## src/rtl/div_result_bank.sv

```systemverilog
// div_result_bank: 2-entry skid FIFO, round/saturate stage and per-channel
// quotient/fraction register bank fed by a tagged AXI-Stream divider output.
module div_result_bank #(
  parameter int QUOT_W  = 16,
  parameter int FRAC_W  = 8,
  parameter int TDATA_W = 25,
  parameter int NCH     = 4,
  localparam int CH_W   = (NCH > 1) ? $clog2(NCH) : 1
) (
  input  logic                  clk,
  input  logic                  rst_n,
  input  logic [TDATA_W-1:0]    s_axis_div_tdata,
  input  logic                  s_axis_div_tvalid,
  output logic                  s_axis_div_tready,
  input  logic [CH_W:0]         s_axis_div_tuser,
  input  logic                  round_en,
  input  logic                  hold,
  input  logic [NCH-1:0]        dbz_clr,
  output logic [NCH*QUOT_W-1:0] quotient_bus,
  output logic [NCH*FRAC_W-1:0] remainder_bus,
  output logic                  upd_valid,
  output logic [CH_W-1:0]       upd_ch,
  output logic                  upd_sat,
  output logic [NCH-1:0]        dbz_sticky
);

  localparam int DW = QUOT_W + FRAC_W;
  localparam int EW = DW + CH_W + 1;

  logic [EW-1:0]     fifo_mem [2];
  logic              wr_ptr;
  logic              rd_ptr;
  logic [1:0]        count;
  logic [1:0]        count_next;
  logic              push;
  logic              pop;

  logic [EW-1:0]     head;
  logic [QUOT_W-1:0] h_quot;
  logic [FRAC_W-1:0] h_frac;
  logic              h_dbz;
  logic [CH_W-1:0]   h_ch;
  logic              h_in_range;

  logic [QUOT_W-1:0] proc_quot;
  logic [FRAC_W-1:0] proc_frac;
  logic              proc_sat;

  logic              p_valid;
  logic [CH_W-1:0]   p_ch;
  logic              p_dbz;
  logic              p_sat;
  logic [QUOT_W-1:0] p_quot;
  logic [FRAC_W-1:0] p_frac;
  logic              p_write;

  logic [QUOT_W-1:0] quot_bank [NCH];
  logic [FRAC_W-1:0] frac_bank [NCH];
  logic [NCH-1:0]    set_mask;

  // P drains every unheld cycle, so a pop only needs data and no hold.
  always_comb begin
    push       = s_axis_div_tvalid & s_axis_div_tready;
    pop        = (count != 2'd0) & ~hold;
    p_write    = p_valid & ~hold;
    count_next = count;
    if (push && !pop) count_next = count + 2'd1;
    else if (!push && pop) count_next = count - 2'd1;
  end

  // FIFO storage needs no reset; occupancy is tracked by the pointers.
  always_ff @(posedge clk) begin
    if (push) fifo_mem[wr_ptr] <= {s_axis_div_tuser, s_axis_div_tdata[DW-1:0]};
  end

  // FIFO pointers, occupancy and registered ready.
  always_ff @(posedge clk or negedge rst_n) begin
    if (!rst_n) begin
      wr_ptr            <= 1'b0;
      rd_ptr            <= 1'b0;
      count             <= 2'd0;
      s_axis_div_tready <= 1'b0;
    end else begin
      if (push) wr_ptr <= ~wr_ptr;
      if (pop)  rd_ptr <= ~rd_ptr;
      count             <= count_next;
      s_axis_div_tready <= (count_next < 2'd2);
    end
  end

  // Decode the FIFO head and apply divide-by-zero / rounding rules.
  always_comb begin
    head       = fifo_mem[rd_ptr];
    h_quot     = head[DW-1:FRAC_W];
    h_frac     = head[FRAC_W-1:0];
    h_dbz      = head[DW];
    h_ch       = head[EW-1:DW+1];
    h_in_range = (32'(h_ch) < NCH);
    proc_quot  = h_quot;
    proc_frac  = h_frac;
    proc_sat   = 1'b0;
    if (h_dbz) begin
      proc_quot = '1;
      proc_frac = '0;
    end else if (round_en && h_frac[FRAC_W-1]) begin
      if (&h_quot) proc_sat = 1'b1;
      else proc_quot = h_quot + {{(QUOT_W-1){1'b0}}, 1'b1};
    end
  end

  // Stage P: frozen under hold; out-of-range channels are popped but never made valid.
  always_ff @(posedge clk or negedge rst_n) begin
    if (!rst_n) begin
      p_valid <= 1'b0;
      p_ch    <= '0;
      p_dbz   <= 1'b0;
      p_sat   <= 1'b0;
      p_quot  <= '0;
      p_frac  <= '0;
    end else if (!hold) begin
      p_valid <= pop & h_in_range;
      if (pop) begin
        p_ch   <= h_ch;
        p_dbz  <= h_dbz;
        p_sat  <= proc_sat;
        p_quot <= proc_quot;
        p_frac <= proc_frac;
      end
    end
  end

  // Sticky set request from the write currently leaving P.
  always_comb begin
    set_mask = '0;
    if (p_write && p_dbz) set_mask[p_ch] = 1'b1;
  end

  // Stage B: bank write, update pulse and sticky flags (set beats clear).
  always_ff @(posedge clk or negedge rst_n) begin
    if (!rst_n) begin
      for (int k = 0; k < NCH; k++) begin
        quot_bank[k] <= '0;
        frac_bank[k] <= '0;
      end
      upd_valid  <= 1'b0;
      upd_ch     <= '0;
      upd_sat    <= 1'b0;
      dbz_sticky <= '0;
    end else begin
      upd_valid  <= p_write;
      dbz_sticky <= (dbz_sticky & ~dbz_clr) | set_mask;
      if (p_write) begin
        quot_bank[p_ch] <= p_quot;
        frac_bank[p_ch] <= p_frac;
        upd_ch          <= p_ch;
        upd_sat         <= p_sat;
      end
    end
  end

  // Flatten the bank onto the snapshot buses.
  always_comb begin
    quotient_bus  = '0;
    remainder_bus = '0;
    for (int k = 0; k < NCH; k++) begin
      quotient_bus[k*QUOT_W +: QUOT_W]  = quot_bank[k];
      remainder_bus[k*FRAC_W +: FRAC_W] = frac_bank[k];
    end
  end

endmodule

```

## config.mk

```make
export PLATFORM = asap7
export DESIGN_NAME = div_result_bank
export DESIGN_NICKNAME = d
export VERILOG_FILES = /design/src/rtl/div_result_bank.sv
export SDC_FILE = /design/constraint.sdc
export NUM_CORES = 1
export LEC_CHECK = 0
export ABC_AREA = 1
export BUFFER_PORTS_ARGS = -buffer_cell BUFx3_ASAP7_75t_R
export CORE_AREA = 2 2 23.9 24.1
export CORNER = TC
export CTS_CLUSTER_SIZE = 25
export DETAILED_ROUTE_END_ITERATION = 10
export DIE_AREA = 0 0 25.9 26.1
export PLACE_DENSITY = 0.59
export SYNTH_ARGS = -nofsm -noshare
export SYNTH_HDL_FRONTEND = slang
export SYNTH_SLANG_ARGS = --single-unit
```

## constraint.sdc

```tcl
# times in ps, capacitances in fF
create_clock -name clk -period 305 [get_ports clk]
set_input_delay 61 -clock clk [delete_from_list [all_inputs] [get_ports clk]]
set_output_delay 61 -clock clk [all_outputs]
set_load 10 [all_outputs]
```

==> results.py, run 1 <==
metrics = {
    "drt": {
        "routed_via_density": 5.733,
        "ant_nets": 0,
        "wirelength_mm": 2.724,
        "via_count": 8261,
        "post-route-drc-count": 0,
        "dr.pass1.iters": 3,
        "wl_per_cell_um": 1.890,
        "drtIter0Drc": 115,
    },
    "die": {
        "start_util_pct": 26.76,
        "core-area_um2": 477.1,
        "dieArea_um2": 676.0,
        "num_rows": 81,
        "die_height_um": 26.10,
        "io-pin-count": 142,
        "die_w_um": 25.90,
    },
    "yosys": {
        "synth_top_flop_cell": "DFFASRHQNx1",
        "ys_async_sr_fraction_pct": 71.88,
        "ys_top_cells_by_area": "DFFASRHQNx1 (41%), DFFHQNx1 (12%), NOR2x1 (12%)",
        "ys_ff_latch": 192,
        "yosysSeqAreaShare_pct": 53.31,
        "yosys.area.top_type": "DFFASRHQNx1",
        "post-synth-top-count-cell": "NOR2x1",
        "syn_avg_cell_area_um2": 0.1409,
        "synthTopCellsByCount": "NOR2x1 (177), INVx1 (175), AO21x1 (158)",
        "yosysUniqueCellTypes": 32,
        "synth_top_area_share_pct": 40.98,
        "yosysWarnings": 1,
        "syn_area_um2": 127.7,
        "syn-instance-count": 906,
    },
    "power_and_ir_drop": {
        "power_leakage_uw": 0.1191,
        "switching_power_uw": 2194,
        "pwr-share-clk_pct": 16.1,
        "p_comb_share_pct": 53.3,
        "power_density_nw_per_um2": 30470,
        "power_switching_share_pct": 43.70,
        "seq_power_share_pct": 30.7,
        "vdd_ir_drop_max_uv": 13180,
        "internal-power_uw": 2827,
    },
    "placement": {
        "place_inst": 1375,
        "place.gp.congestion": 0.5211,
        "numPortBuffers": 140,
        "pre_cts_slack_ps": -10.39,
        "hpwlAfterDp_mm": 2.131,
    },
    "global_route": {
        "grt.overflow.total": 0,
        "grt_pass1_wl_mm": 4.249,
        "grt_usage_pct": 4.940,
        "grt_max_degree": 55,
        "first_global_vias": 7597,
    },
    "critical_path": {
        "cp_common_cell": "NAND2x2",
        "worstSetupEndpointType": "flop",
        "start_kind": "flop",
        "cp_slowest_cell": "DFFASRHQNx1",
        "crit_arrival_ps": 371,
        "crit_path_cell_trace": "BUFx10 > BUFx6f > OAI21x1 > NOR2x2 > NAND2x2 > INVx3 > NAND2x2 > BUFx3 > XNOR2x2 > AOI22x1",
        "critical_path.max_stage_delay_ps": 60,
        "critPathKind": "flop to flop",
        "crit_fanout": 17,
        "required_ps": 363,
    },
    "clock_tree": {
        "htreeDepth": 4,
        "ctsRootBufferMaster": "BUFx8",
        "numCtsBuffers": 17,
        "tritoncts": "built",
        "path_clk_slew_ps": 15,
        "clk_latency_ps": 82,
        "cts_sinks": 192,
        "cts_buffer_depth": 2,
    },
    "finish": {
        "fin_cells": 1441,
        "drive_gt1_share_pct": 25.72,
        "syn_to_final_growth_pct": 29.10,
        "nets": 1303,
        "antenna_cells": 0,
    },
    "timing": {
        "worstMarginPinSlew_ps": 128.3,
        "slew_violations": 0,
        "finalCritPeriodShare_pct": 102.8,
        "slew_headroom_pct": 59.92,
        "layout_min_cycle_time_ps": 313.5,
        "tns_ps": -52.74,
        "fin_skew_ps": 7.885,
        "max_freq_mhz": 3190,
        "worst_slack_ps": -8.494,
        "finalHoldViolCount": 0,
        "rsz0062_at_grt": "yes",
        "whs_ps": 11.02,
        "setup_viol": 15,
    },
    "job": {
        "max_cap_viol_count": 0,
    },
    "status": {
        "status": "finished, violations left",
        "violations": "negative setup slack",
    },
    "worst_hold_path": {
        "min_path_type": "primary input to asynchronous set/reset pin",
    },
}
==> what timing repair did <==
item / 4_1_cts / 5_1_grt
cloned: 0 / 0
setup buffers: 1 / 0
hold buffers: 33 / 0
pin swaps: 0 / 0
gates resized for setup: 3 / 0
endpoints found under the hold margin: 77 / 0
setup endpoints to repair: 15 / 17
==> sequential cells by signal (all words and copies together), names as in the netlist <==
name               cells
count                  2
dbz_sticky             4
fifo_mem              54
p_ch                   2
p_dbz                  1
p_frac                 8
p_quot                16
p_sat                  1
p_valid                1
quotient_bus          64
rd_ptr                 1
remainder_bus         32
s_axis_div_tready      1
upd_ch                 2
upd_sat                1
upd_valid              1
wr_ptr                 1
==> layout make-up <==
| class | instances | area [µm²] |
|---|---|---|
| Inverter | 179 | 7.932 |
| Multi-Input combinational cell | 493 | 47.87 |
| Fill cell | 2245 | 312.3 |
| Tie cell | 138 | 6.036 |
| Tap cell | 162 | 4.724 |
| Timing Repair Buffer | 245 | 22.31 |
| Clock inverter | 10 | 1.079 |
| Sequential cell | 192 | 68.06 |
| Clock buffer | 22 | 6.809 |
==> worst paths after layout <==
path | from | endpoint | slack, ps | depth (start not counted)
max in group asynchronous | rst_n | remainder_bus[8]$_DFFE_PN0P_ | 192 | 3
worst min register to register | p_valid$_DFFE_PN0N_ | p_valid$_DFFE_PN0N_ | 58 | 1
worst min-delay path | rst_n | quotient_bus[43]$_DFFE_PN0P_ | 11 | 2
worst max-delay path | rd_ptr$_DFFE_PN0P_ | p_quot[8]$_DFFE_PN0P_ | -8 | 10
min in group clk | s_axis_div_tdata[11] | fifo_mem[1][11]$_DFFE_PP_ | 16 | 3
worst max register to register | rd_ptr$_DFFE_PN0P_ | p_quot[8]$_DFFE_PN0P_ | -8 | 10
==> per-layer routing <==
layer / vias up / global-route usage (%) / wire, µm
M7: - / 0 / 0
M1: 3354 / - / -
M6: 0 / 0 / 0
M2: 4487 / 12.40 / 1260
M4: 78 / 1.825 / 205
M5: 0 / 1.422 / 85
M3: 342 / 8.713 / 1173
==> placed cells by master, fill, tap and decap left out, drive strengths merged <==
cell,netlist,layout
BUF,41,267
INV,179,188
NOR2,184,184
AO21,158,158
DFFASRHQN,138,138
TIEHI,1,138
DFFHQN,54,54
NAND2,51,51
OAI21,19,19
AOI21,14,14
XOR2,13,13
AO32,12,12
AND2,8,8
AND3,8,8
AOI22,7,7
NAND3,5,5
OA21,3,3
OR3,3,3
OR2,2,2
XNOR2,2,2
NOR3,2,2
AO22,1,1
AND4,1,1
CKINVDC,0,1
==> power by group through the flow <==
stage | registers, µW | logic [µW] | clock network [µW]
floorplan | 1530 | 2070 | 0
global placement | 1560 | 2670 | 0
detailed placement | 1560 | 2680 | 0
CTS | 1540 | 2710 | 823
global route | 1560 | 2800 | 846
finish | 1540 | 2670 | 808
==> worst max-delay path, delay by kind of cell, from the launching register on <==
family | cells | cell delay, ps
compound gates | 2 | 36
xor+xnor | 1 | 37
buf+inv | 4 | 100
flops | 1 | 60
simple gates | 3 | 50
==> through the flow <==
| stage | total power, µW | util, % | cell area [µm²] |
|---|---|---|---|
| 2_1_floorplan | 3601 | - | 133.7 |
| 3_3_place_gp | 4228 | 32.32 | 154.2 |
| 3_5_place_dp | 4241 | 32.32 | 154.2 |
| 4_1_cts | 5076 | 34.54 | 164.8 |
| 5_1_grt | 5210 | 34.54 | 164.8 |
| 6_report | 5022 | 34.54 | 164.8 |
==> kinds of logic after synthesis <==
kind of cell | synth area share, %
compound gates | 16.08
buf+inv | 9.205
flops | 53.31
simple gates | 19.48
other cells | 0.03426
xor+xnor | 1.884
(Power assumes the default switching activity.)
==> inputs of run 2 (changes only) <==
==> config.mk (replaced) <==
export PLATFORM = asap7
export DESIGN_NAME = div_result_bank
export DESIGN_NICKNAME = d
export VERILOG_FILES = /design/src/rtl/div_result_bank.sv
export SDC_FILE = /design/constraint.sdc
export NUM_CORES = 1
export LEC_CHECK = 0
export ABC_AREA = 0
export BUFFER_PORTS_ARGS = -buffer_cell BUFx3_ASAP7_75t_R
export CORE_AREA = 2 2 21.1 21.3
export CORNER = TC
export CTS_CLUSTER_SIZE = 25
export DETAILED_ROUTE_END_ITERATION = 10
export DIE_AREA = 0 0 23.1 23.3
export PLACE_DENSITY = 0.68
export SYNTH_ARGS = -nofsm -noshare
export SYNTH_HDL_FRONTEND = slang
export SYNTH_SLANG_ARGS = --single-unit
==> results.py, run 2 <==
metrics = {
    "status": {
        "status": "finished, violations left",
        "violations": "negative setup slack",
    },
    "yosys": {
        "synthSimpleGateAreaFrac_pct": 16.17,
        "syn-instance-count": 856,
        "syn_area_um2": 125.4,
        "synth_comb_area_leader": "compound AO/OA/AOI/OAI gates",
        "yosys.area.top_type": "DFFASRHQNx1",
        "synth_compound_area_share_pct": 19.20,
        "yosysSeqAreaShare_pct": 54.28,
        "post-synth-top-count-cell": "DFFASRHQNx1",
        "synth_top_area_share_pct": 41.72,
        "synthTopCellsByCount": "DFFASRHQNx1 (138), INVx1 (118), NAND2x1 (107)",
        "yosysUniqueCellTypes": 32,
        "ys_ff_latch": 192,
        "syn_avg_cell_area_um2": 0.1465,
        "synth_top_flop_cell": "DFFASRHQNx1",
        "ys_top_cells_by_area": "DFFASRHQNx1 (42%), DFFHQNx1 (13%), OA21x2 (8.6%)",
        "ys_async_sr_fraction_pct": 71.88,
        "synth_fa_ha_area_share_pct": 0,
        "synth_xor_area_share_pct": 1.919,
        "yosysWarnings": 1,
    },
    "global_route": {
        "grt_usage_pct": 5.925,
        "first_global_vias": 7244,
        "grt_max_degree": 55,
        "grt.overflow.total": 0,
        "grt_pass1_wl_mm": 4.057,
    },
    "critical_path": {
        "cp_common_cell": "BUFx6f",
        "cp_slowest_cell": "DFFASRHQNx1",
        "worstSetupEndpointType": "flop",
        "required_ps": 368,
        "critical_path.max_stage_delay_ps": 66,
        "crit_arrival_ps": 380,
        "crit_buf_inv": 2,
        "critPathKind": "flop to flop",
        "crit_path_cell_trace": "BUFx6f > OR3x1 > OR2x2 > AO21x1 > BUFx6f > OR5x1 > XNOR2x2 > AOI22x1",
        "crit_family": "simple AND/OR/NAND/NOR gates",
        "start_kind": "flop",
        "crit_fanout": 12,
    },
    "timing": {
        "rsz0062_at_grt": "yes",
        "setup_viol": 11,
        "worst_slack_ps": -12.10,
        "worstMarginPinSlew_ps": 156.0,
        "max_freq_mhz": 3154,
        "slew_violations": 0,
        "finalCritPeriodShare_pct": 104.0,
        "layout_min_cycle_time_ps": 317.1,
        "fin_skew_ps": 7.563,
        "slew_headroom_pct": 51.25,
        "tns_ps": -77.21,
        "finalHoldViolCount": 0,
    },
    "power_and_ir_drop": {
        "power_leakage_uw": 0.1195,
        "power_density_nw_per_um2": 27560,
        "vdd_ir_drop_max_uv": 5807,
        "power_uw": 4330,
    },
    "clock_tree": {
        "tritoncts": "built",
        "htreeDepth": 4,
        "numCtsBuffers": 17,
        "clk_latency_ps": 89,
        "path_clk_slew_ps": 23,
        "cts_buffer_depth": 2,
        "ctsRootBufferMaster": "BUFx4",
        "cts_sinks": 192,
    },
    "drt": {
        "routed_via_density": 6.117,
        "via_count": 8050,
        "wirelength_mm": 2.618,
        "wl_per_cell_um": 1.989,
        "ant_nets": 0,
        "post-route-drc-count": 0,
        "drtIter0Drc": 142,
        "dr.pass1.iters": 3,
    },
    "finish": {
        "final_cell_mix": "BUFx3 (171), DFFASRHQNx1 (138), TIEHIx1 (138), INVx1 (118), OA21x2 (107)",
        "antenna_cells": 0,
        "nets": 1200,
        "final_common_cell": "BUFx3",
        "syn_to_final_growth_pct": 25.28,
        "multi_input_area_um2": 46.92,
        "fin_cells": 1316,
        "final_util_pct": 43.73,
        "fin_area_um2": 157.1,
        "fillers": 1763,
        "drive_gt1_share_pct": 35.20,
        "largest_reg_flops": 64,
        "area.sequential_um2": 68.06,
    },
    "placement": {
        "dpl_cell_area_um2": 147.2,
        "numPortBuffers": 140,
        "place_inst": 1248,
        "place.gp.congestion": 0.5400,
        "hpwlAfterDp_mm": 1.989,
    },
    "die": {
        "die_w_um": 23.10,
        "dieArea_um2": 538.2,
        "die_height_um": 23.30,
        "num_rows": 70,
        "start_util_pct": 34.90,
        "io-pin-count": 142,
        "core-area_um2": 359.3,
    },
    "worst_hold_path": {
        "min_path_type": "primary input to flop",
    },
    "job": {
        "max_cap_viol_count": 0,
    },
}
## run 2: cell count changes in the layout (fill, tap and decap cells not counted), moves of 11 or more
cell,previous run,this run
BUFx10,3,18
OAI21x1,19,3
XOR2x2,13,2
OR3x1,3,14
AO32x1,12,0
BUFx16f,16,0
XNOR2x2,2,13
NOR2x1,177,57
AND2x2,8,24
NAND2x1,40,106
OA21x2,3,107
BUFx3,193,171
AO21x1,158,85
INVx1,175,118
## run 2: cells by family (layout without fill, tap and decap cells)
family / Yosys count / in the layout
buffers and inverters: 188 / 370
AND/OR/NAND/NOR: 228 / 228
flip-flops: 192 / 192
other: 1 / 138
XOR/XNOR: 15 / 15
AO/OA/AOI/OAI: 232 / 233
## run 2: report_power, final
part,internal [µW],switching [µW]
clock,308,322
combinational,888,1310
sequential,1270,237
## run 2: metrics by stage
step	hold slack [ps]	setup slack, ps
2_1_floorplan	39.84	1.636
4_1_cts	1.037	-13.11
3_3_place_gp	58.43	-9.449
5_1_grt	0.8505	-22.29
6_report	7.264	-12.10
3_5_place_dp	58.82	-10.94
## run 2: worst paths after layout
| path | startpoint | endpoint | slack [ps] | cells after the start |
|---|---|---|---|---|
| setup / recovery | rd_ptr$_DFFE_PN0P_ | p_quot[11]$_DFFE_PN0P_ | -12 | 8 |
| setup reg to reg | rd_ptr$_DFFE_PN0P_ | p_quot[11]$_DFFE_PN0P_ | -12 | 8 |
| max in group asynchronous | rst_n | remainder_bus[6]$_DFFE_PN0P_ | 181 | 4 |
| hold / removal | s_axis_div_tdata[12] | fifo_mem[0][12]$_DFFE_PP_ | 7 | 3 |
| min in group asynchronous | rst_n | quotient_bus[42]$_DFFE_PN0P_ | 14 | 3 |
| hold reg to reg | p_sat$_DFFE_PN0P_ | p_sat$_DFFE_PN0P_ | 58 | 1 |
## run 2: layout make-up
cell class	instances	share of cell area, %
Inverter	119	3.332
Sequential cell	192	43.33
Tap cell	140	2.599
Clock buffer	19	2.534
Clock inverter	13	2.051
Multi-Input combinational cell	476	29.87
Tie cell	138	3.843
Timing Repair Buffer	219	12.45
## run 2: worst reg2reg max path, delay by kind of cell, from the launching register on
kind            cells  stage delay (ps)
compound gates      2               41
buf+inv             2               53
flops               1               66
xor+xnor            1               29
simple gates        3              105
## run 2: repair_timing
| item | in CTS | in global routing |
|---|---|---|
| endpoints found under the hold margin | 74 | 5 |
| setup buffers | 1 | 0 |
| resized for setup | 0 | 1 |
| pin swaps | 2 | 1 |
| setup endpoints to repair | 17 | 17 |
| hold buffers | 33 | 1 |
| gates cloned | 1 | 0 |
## run 2: metal layers
layer	GRT usage (%)	routed length (µm)	up-vias
M5	1.463	76	0
M3	10.81	1160	371
M6	0	0	0
M4	2.090	213	83
M7	0	0	-
M2	14.69	1167	4419
M1	-	-	3177
